[config.mk]
export PLATFORM = ihp-sg13g2
export DESIGN_NAME = encoder_8to3_pend
export DESIGN_NICKNAME = d
export VERILOG_FILES = /design/src/rtl/encoder_8to3_pend.sv
export SDC_FILE = /design/constraint.sdc
export NUM_CORES = 1
export LEC_CHECK = 0
export BUFFER_PORTS_ARGS = -buffer_cell sg13g2_buf_1
export CAP_MARGIN = 40
export CORE_MARGIN = 17
export CORE_UTILIZATION = 29
export CTS_CLUSTER_DIAMETER = 60
export DETAILED_ROUTE_END_ITERATION = 8
export PLACE_DENSITY_LB_ADDON = 0.08
export SLEW_MARGIN = 20
export SYNTH_ARGS = -nofsm -noshare
export SYNTH_HDL_FRONTEND = slang
export SYNTH_SLANG_ARGS = --single-unit
[constraint.sdc]
create_clock -name clk -period 2.75 [get_ports clk]
set_input_delay 0.1375 -clock clk [delete_from_list [all_inputs] [get_ports clk]]
set_output_delay 0.1375 -clock clk [all_outputs]
set_load 0.02 [all_outputs]
[src/rtl/encoder_8to3_pend.sv]
// Pending-request encoder: sticky per-line flags funnelled into one
// binary index at a time on a registered valid/ready output.
module encoder_8to3_pend #(
    parameter bit ROUND_ROBIN = 1'b0
) (
    input  logic       clk,
    input  logic       rst,
    input  logic       en,
    input  logic [7:0] x,
    input  logic       ready,
    output logic [2:0] y,
    output logic       valid,
    output logic [7:0] pend
);

    logic [7:0] pend_q, pend_d;
    logic [2:0] y_q, y_d;
    logic       valid_q, valid_d;
    logic [2:0] last_q, last_d;

    logic       acc;
    logic [7:0] clrMask;
    logic [7:0] setMask;
    logic [2:0] lastEff;
    logic [2:0] selIdx;

    // Highest set index wins; an empty vector yields 0.
    function automatic logic [2:0] selFixed(input logic [7:0] v);
        logic [2:0] s;
        s = 3'd0;
        for (int i = 0; i < 8; i++) begin
            if (v[i]) s = 3'(i);
        end
        return s;
    endfunction

    // Scan last-1, last-2, ... wrapping, ending at last itself.
    function automatic logic [2:0] selRotate(input logic [7:0] v, input logic [2:0] lastIdx);
        logic [2:0] s;
        logic [2:0] idx;
        logic       found;
        s     = 3'd0;
        found = 1'b0;
        for (int k = 1; k <= 8; k++) begin
            idx = lastIdx - 3'(k);
            if (!found && v[idx]) begin
                s     = idx;
                found = 1'b1;
            end
        end
        return s;
    endfunction

    // Set wins over clear, so a bit re-requested while being accepted is re-offered.
    always_comb begin
        acc     = valid_q & ready;
        clrMask = acc ? (8'h01 << y_q) : 8'h00;
        setMask = en ? x : 8'h00;
        pend_d  = (pend_q & ~clrMask) | setMask;
        lastEff = acc ? y_q : last_q;
        last_d  = lastEff;

        if (ROUND_ROBIN) selIdx = selRotate(pend_d, lastEff);
        else             selIdx = selFixed(pend_d);

        valid_d = valid_q;
        y_d     = y_q;
        if (!valid_q || acc) begin
            valid_d = |pend_d;
            y_d     = selIdx;
        end
    end

    always_ff @(posedge clk) begin
        if (rst) begin
            pend_q  <= 8'h00;
            y_q     <= 3'd0;
            valid_q <= 1'b0;
            last_q  <= 3'd0;
        end else begin
            pend_q  <= pend_d;
            y_q     <= y_d;
            valid_q <= valid_d;
            last_q  <= last_d;
        end
    end

    assign y     = y_q;
    assign valid = valid_q;
    assign pend  = pend_q;

endmodule

# --- Yosys cells after proc, flatten, opt, wreduce, memory -nomap -nowiden ---
# Index checks and enable logic that the tools add are counted.
classes:
  shifts: 1
  mux: 9
  bitwise_logic: 4
  n_reduce_logical: 3
op_table:
  columns: ["operator", "count"]
  rows:
  - ["2-to-1 mux 3 bit", 6]
  - ["2-to-1 mux 8 bit", 2]
  - ["bitwise AND 8 bit", 1]
  - ["NOT 8 bit", 1]
  - ["OR 8 bit", 1]
  - ["OR reduction 8 bit", 1]
  - ["left shift 1 x 3 -> 8 bit, first input constant", 1]
  - ["bitwise AND 1 bit", 1]
  - ["zero test 1 bit", 1]
  - ["logical OR 1 bit", 1]
  - ["2-to-1 mux 1 bit", 1]
totals:
  reg_bits: 12
  out_inout_bits: 12
  elab_cells: 20

# --- Longest topological paths before layout ---
# Gate-level depths: netlist (run 1).
logic_depth:
  ltp_word: 12
  ltp_mapped: 5
  mapped_depth_nobuf: 5

# --- Least setup slack after synthesis (run 1) ---
# OpenSTA, ideal clock, no wires.
synth_path:
  kind: "flip-flop to flip-flop"
  start: "register y_q[1], in the netlist y[1]"
  end: "register valid_q, in the netlist valid"
  setup_time_ps: 126
  t_arrival_ps: 970
  required_time_ps: 2624
  path_slack_ps: 1654
  path_stages_with_launch: 6
  period_less_slack_ps: 1096
  path_cell_list: "dfrbpq_1 > nand3_1 > o21ai_1 > nand4_1 > nor4_1 > a21oi_1"
synth_via:
  elab_chain_cells: 6
synth_rtl:
  columns: ["item", "line_no", "source"]
  rows:
  - ["start, declared", "17", "logic [2:0] y_q, y_d;"]
  - ["start signal, assigned", "82", "y_q <= y_d;"]
  - ["left shift 1 x 3 -> 8 bit", "57", "clrMask = acc ? (8'h01 << y_q) : 8'h00;"]
  - ["2-to-1 mux 8 bit", "57", null]
  - ["NOT 8 bit", "59", "pend_d = (pend_q & ~clrMask) | setMask;"]
  - ["bitwise AND 8 bit", "59", null]
  - ["OR 8 bit", "59", null]
  - ["OR reduction 8 bit", "69", "valid_d = |pend_d;"]
  - ["end signal, assigned", "83", "valid_q <= valid_d;"]
  - ["end, declared", "18", "logic valid_q, valid_d;"]
# Every way passes these cells.
# A chain may end at the register's enable or synchronous reset.

# --- Worst setup path in the final report (run 1) ---
# Same ends and word-level chain as after synthesis.

==> flow_summary.json, run 1 <==
{
  "outcome": "completed",
  "postCtsHoldBufs": 0,
  "vdd_drop_max_v": 0.00385,
  "drv_fanout": 0,
  "first_global_vias": 645,
  "clock_latency_ns": 0.17,
  "avgViaCountPerCell": 5.51,
  "synthSimpleGateAreaFrac_pct": 30.1,
  "crit_family": "simple AND/OR/NAND/NOR gates",
  "period_minus_slack_ns": 1.22,
  "setup_viol": 0,
  "crit_path_end_kind": "flop",
  "antenna-diode-count": 0,
  "die_w_um": 96.9,
  "numCtsBuffers": 3,
  "finalClockSkew_ns": 0.00834,
  "setup_tns_ns": 0,
  "rsz0062_at_grt": "no",
  "die_y_um": 96.9,
  "hold_viol": 0,
  "drt_wl_total_um": 2510,
  "initial_core_util_pct": 30.4,
  "postCtsSetupBuffers": 0,
  "slew_headroom_pct": 92.2,
  "synth_seq_cells": 12,
  "ios": 24,
  "rr_startpoint": "y[1]",
  "critical_path_required_ns": 2.80,
  "cts_resized": 0,
  "drtAntennaViolNets": 0,
  "taps": 0,
  "layout_commonest_cell": "buf_1",
  "rrSetupSlack_ns": 1.53,
  "fin_nets": 125,
  "worstHoldStart": "rst",
  "ys_warn_count": 1,
  "syn-cell-area_um2": 1150,
  "drc": 0,
  "grt_pass1_wl_um": 4060,
  "seq_area_frac_synth_pct": 51.3,
  "hold_path_class": "in -> reg",
  "r2r_end": "valid",
  "clk_pin_slew_worst_paths_ns": 0.07,
  "worstRegToRegCells": 5,
  "synthCells": 73,
  "min_path_cells": 2,
  "place_hpwl_um": 2130,
  "postSynthAreaPerCell_um2": 15.7,
  "cts_tree": "built",
  "cts.path.max_buffers": 2,
  "drv_cap": 0,
  "critPathSlowestCell": "dfrbpq_1",
  "drtIter0Drc": 25,
  "slew_viol_final": 0,
  "cts_htree_levels": 1,
  "place_congestion": 0.471,
  "worstPathArrival_ns": 1.26,
  "power.leakage_nw": 147,
  "drive_gt1_share_pct": 3.60,
  "cp_cell_sequence": "nand3_1 -> o21ai_1 -> nand4_1 -> nor4_1 -> a21oi_1",
  "synthMuxAreaShare_pct": 0,
  "num_vias": 612,
  "whs_ns": 0.149,
  "dr.pass1.iters": 4,
  "die_area_um2": 9390,
  "worstHoldEndpoint": "pend[5]",
  "synth_comb_area_leader": "simple AND/OR/NAND/NOR gates",
  "criticalPathCategory": "reg -> reg",
  "post_drt_wl_per_cell_um": 22.6,
  "power_per_cell_area_nw_per_um2": 264,
  "critPathMaxFanout": 7,
  "placementRows": 16,
  "period_share_pct": 44.3,
  "critPathBufInv": 0,
  "grt_start_max_net_pins": 9,
  "antenna_found_initial": 0,
  "final_cell_mix": "25 x buf_1, 12 x dfrbpq_1, 12 x tiehi",
  "cts_sinks": 12,
  "cts-root-buf": "buf_2",
  "cp-start-kind": "flop",
  "worst-slew-pin-transition_ns": 0.196,
  "fmax_mhz": 821,
  "synth_compound_area_share_pct": 16.9,
  "core-area_um2": 3770,
  "cpPeakStageDelay_ns": 0.26,
  "io_buffer_count": 23,
  "synth-xor-area-share_pct": 0,
  "yosysUniqueCellTypes": 22,
  "grt.total_usage_pct": 4.05,
  "area_delta_synth_final_pct": 24.5,
  "fillerInstances": 265,
  "grt-ovfl-total": 0
}
## cell type report
| class | instances | area, um2 | share of cell area, % |
|---|---|---|---|
| multi-input cells | 58 | 539 | 37.7 |
| tie cells | 12 | 87.1 | 6.10 |
| repair buffers | 25 | 181 | 12.7 |
| inverters | 1 | 5.44 | 0.381 |
| clock buffers | 3 | 27.2 | 1.91 |
| flip-flops and latches | 12 | 588 | 41.2 |
## how the worst max path moves through the flow
stage / startpoint / end / slack [ns] / cells after the start
finish: y[1] / valid / 1.53 / 5
global route: y[1] / valid / 1.35 / 5
global placement: y[1] / valid / 1.53 / 5
floorplan: y[1] / valid / 1.65 / 5
CTS: y[1] / valid / 1.53 / 5
detailed placement: y[1] / valid / 1.55 / 5
## per-layer routing
layer	up-vias	share of wire (%)	wire length, um	track usage, %
Metal4	0	3.4	86	0.320
Metal3	22	46	1150	6.55
Metal1	340	-	-	-
Metal5	-	0	0	0
Metal2	250	51	1270	9.80
## synth_stat cells (all sizes together)
cell     n  area [um2]
a21oi    8        72.6
nor2     5        36.3
a22oi    4        43.4
dfrbpq  12         588
nor3     2        18.1
nor4     1        10.9
nand3    2        18.1
nand2   10        76.2
buf      1        7.26
or3      1        12.7
or2      1        9.07
nand2b   2        18.1
nand4    3        32.7
nor2b    4        36.3
and4     1        14.5
a221oi   1        14.5
tiehi    1        7.26
inv      1        5.44
and2     4        36.3
nand3b   2        25.4
o21ai    7        63.5
## metrics by stage
step / area, um2 / total power [mW] / worst slack (ns) / utilization, % / std cells
floorplan: 1230 / 0.302 / 1.65 / - / 84
finish: 1430 / 0.376 / 1.53 / 37.8 / 111
global placement: 1400 / 0.327 / 1.53 / 37.1 / 108
detailed placement: 1400 / 0.325 / 1.55 / 37.1 / 108
CTS: 1430 / 0.383 / 1.53 / 37.8 / 111
global route: 1430 / 0.398 / 1.35 / 37.8 / 111
## cells by family after synthesis
| logic type | after synthesis |
|---|---|
| flops | 12 |
| simple gates | 38 |
| compound gates | 20 |
| buf+inv | 2 |
| other cells | 1 |
## state kept, by name, summed over array words and instances (netlist names)
| signal | flops |
|---|---|
| pend | 8 |
| y | 3 |
| valid | 1 |
## report_power, final
group | switching [mW] | internal (mW) | total (mW)
Sequential | 0.00868 | 0.251 | 0.259
Clock | 0.0340 | 0.0218 | 0.0560
Combinational | 0.0382 | 0.0228 | 0.0610
Total | 0.0809 | 0.295 | 0.376
(Power assumes the default switching activity.)
==> run 2, diff against run 1 <==
- ABC_AREA: not set -> 1
- clock period: 2.75 -> 0.98 ns (I/O delays scaled with it)
==> run 2 against run 1 <==
Compared with the run above: the run now ends with negative setup slack unresolved; critical path depth is 3 higher; synthesized cell count is 8.2% higher; sequential power grew to 2.8 times the previous value; synthesized area stayed put; clock power grew to 2.9 times the previous value; critical path type unchanged; first-iteration DRC count is 16% lower; count of clock-buffer cells in the layout stayed put; global-route usage hardly changed.
==> flow_summary.json, run 2 <==
{
  "outcome": "complete, but fails checks",
  "violations": "negative setup slack",
  "hold_viol": 0,
  "syn-cell-area_um2": 1150,
  "drv_fanout": 0,
  "crit_path_end_kind": "flop",
  "cts_htree_levels": 1,
  "cts.path.max_buffers": 2,
  "cpPeakStageDelay_ns": 0.21,
  "slew_viol_final": 0,
  "slew_headroom_pct": 92.6,
  "first_global_vias": 642,
  "clk_pin_slew_worst_paths_ns": 0.07,
  "io_buffer_count": 23,
  "postSynthAreaPerCell_um2": 14.5,
  "finalClockSkew_ns": 0.000563,
  "whs_ns": 0.0673,
  "worstPathArrival_ns": 1.04,
  "antenna_found_initial": 0,
  "final_util_pct": 40.9,
  "ys_warn_count": 1,
  "post_drt_wl_per_cell_um": 18.3,
  "fmax_mhz": 1020,
  "setup_tns_ns": -0.000405,
  "synth_seq_cells": 12,
  "critPathBufInv": 0,
  "drt_wl_total_um": 2380,
  "fin_nets": 144,
  "num_vias": 594,
  "numCtsBuffers": 3,
  "vdd_drop_max_v": 0.00419,
  "cp-start-kind": "flop",
  "fin_ws_ns": -0.000405,
  "largest_register_ffs": 8,
  "place_hpwl_um": 2100,
  "criticalPathCategory": "reg -> reg",
  "hold_path_class": "in -> reg",
  "power.leakage_nw": 142,
  "power_per_cell_area_nw_per_um2": 698,
  "core-area_um2": 3770,
  "layout_commonest_cell": "buf_1",
  "preCtsSetupSlack_ns": -0.0173,
  "grt.total_usage_pct": 4.01,
  "fin_cells": 130,
  "power.total_mw": 1.08,
  "synthFlopType": "dfrbpq_1",
  "grt_start_max_net_pins": 8,
  "dr.pass1.iters": 4,
  "cts_sinks": 12,
  "dp.cells": 126,
  "grt_pass1_wl_um": 3870,
  "final_cell_mix": "36 x buf_1, 15 x nand2_1, 12 x tiehi",
  "critPathMaxFanout": 4,
  "area_delta_synth_final_pct": 34.7,
  "wl_metal4_um": 17,
  "die_area_um2": 9390,
  "rsz0062_at_grt": "yes",
  "rr_startpoint": "valid",
  "place_congestion": 0.474,
  "yosysMostFrequentCell": "nand2_1",
  "period_share_pct": 100,
  "stdcell_area_um2": 1540,
  "fillerInstances": 256,
  "cts-root-buf": "buf_2",
  "cp_common_cell": "nand2_2",
  "yosysUniqueCellTypes": 18,
  "startpoint": "valid",
  "placementRows": 16,
  "top_layer": "Metal4",
  "crit_family": "simple AND/OR/NAND/NOR gates",
  "period_minus_slack_ns": 0.980,
  "drv_cap": 0,
  "die_y_um": 96.9,
  "ios": 24,
  "worstHoldStart": "x[1]",
  "dpl_cell_area_um2": 1490,
  "register_area_um2": 593,
  "wl_metal3_um": 1060,
  "synth_common_cells": "19 x nand2_1, 12 x dfrbpq_1, 9 x inv_1, 9 x nor2_1, 5 x o21ai_1",
  "cp_cell_sequence": "nand2_2 -> nor2_2 -> nand2b_1 -> a22oi_1 -> and2_1 -> nand2_2 -> nand2_2 -> nand3b_1",
  "clock_latency_ns": 0.17,
  "initial_core_util_pct": 30.4,
  "ys_top_cells_by_area": "dfrbpq_1 51%, nand2_1 12%, nor2_1 5.7%, inv_1 4.3%, o21ai_1 4.0%",
  "die_w_um": 96.9,
  "critical_path_required_ns": 1.04,
  "yosysTopAreaCellShare_pct": 51.3,
  "yosysTopAreaCell": "dfrbpq_1",
  "worst-path-stages": 8,
  "avgViaCountPerCell": 4.57,
  "multi_input_area_um2": 506,
  "grt-ovfl-total": 0,
  "antenna-diode-count": 0,
  "setup_viol": 1,
  "worstRegToRegCells": 8,
  "drc": 0,
  "seq_area_frac_synth_pct": 51.3,
  "metal2_length_um": 1310,
  "taps": 0,
  "critPathSlowestCell": "dfrbpq_2",
  "drtAntennaViolNets": 0,
  "drtIter0Drc": 21,
  "worst-slew-pin-transition_ns": 0.185,
  "min_path_cells": 3,
  "synthCells": 79,
  "drive_gt1_share_pct": 14.6,
  "cts_tree": "built"
}
==> run 2: changes by cell type after synthesis, sizes merged, moves of 2 or more <==
cell and delta:
o21ai -2, nor2b -2, nand2 +12, nand4 -3, nor2 +5, inv +9, a21oi -3, and2 -2
nand2b +2, nand3 -2
==> run 2: cell families (layout without fill, tap and decap cells) <==
kind of cell	after synthesis	after routing	synth area share (%)
DFF	12	12	51.3
other	1	12	0.633
AOI/OAI and AO/OA	14	14	12.2
buffers and inverters	10	50	5.22
and+or+nand+nor	42	42	30.7
==> run 2: path summary, 6_finish.rpt <==
path              to  slack, ns
max            valid    -0.0004
min reg2reg     y[2]       0.32
max reg2reg    valid    -0.0004
min          pend[1]       0.07
==> run 2: power breakdown <==
group	total (mW)	internal [mW]	switching, mW
sequential	0.718	0.703	0.0154
clock	0.162	0.0615	0.100
combinational	0.197	0.0803	0.117
==> run 2: tightest hold or removal path, delay by kind of cell <==
family          cells  cell delay, ns
simple gates        1            0.05
compound gates      1            0.06
buf+inv             1            0.05
==> run 2: repair_timing <==
| item | CTS | global route |
|---|---|---|
| endpoints found under the setup margin | 3 | 5 |
| hold buffers | 0 | 0 |
| pin swaps | 2 | 4 |
| gates resized for setup | 3 | 5 |
| gates cloned | 0 | 0 |
| setup buffers | 2 | 1 |
==> run 2: layout make-up <==
class | count | share of cell area [%]
inverters | 10 | 3.88
repair buffers | 37 | 17.5
multi-input cells | 56 | 32.8
tie cells | 12 | 5.64
flip-flops and latches | 12 | 38.4
clock buffers | 3 | 1.76
==> run 2: metal layers <==
metal   up-vias  global-route usage [%]
Metal1      352                       -
Metal3        6                    6.55
Metal5        -                       0
Metal4        0                       0
Metal2      236                    9.91
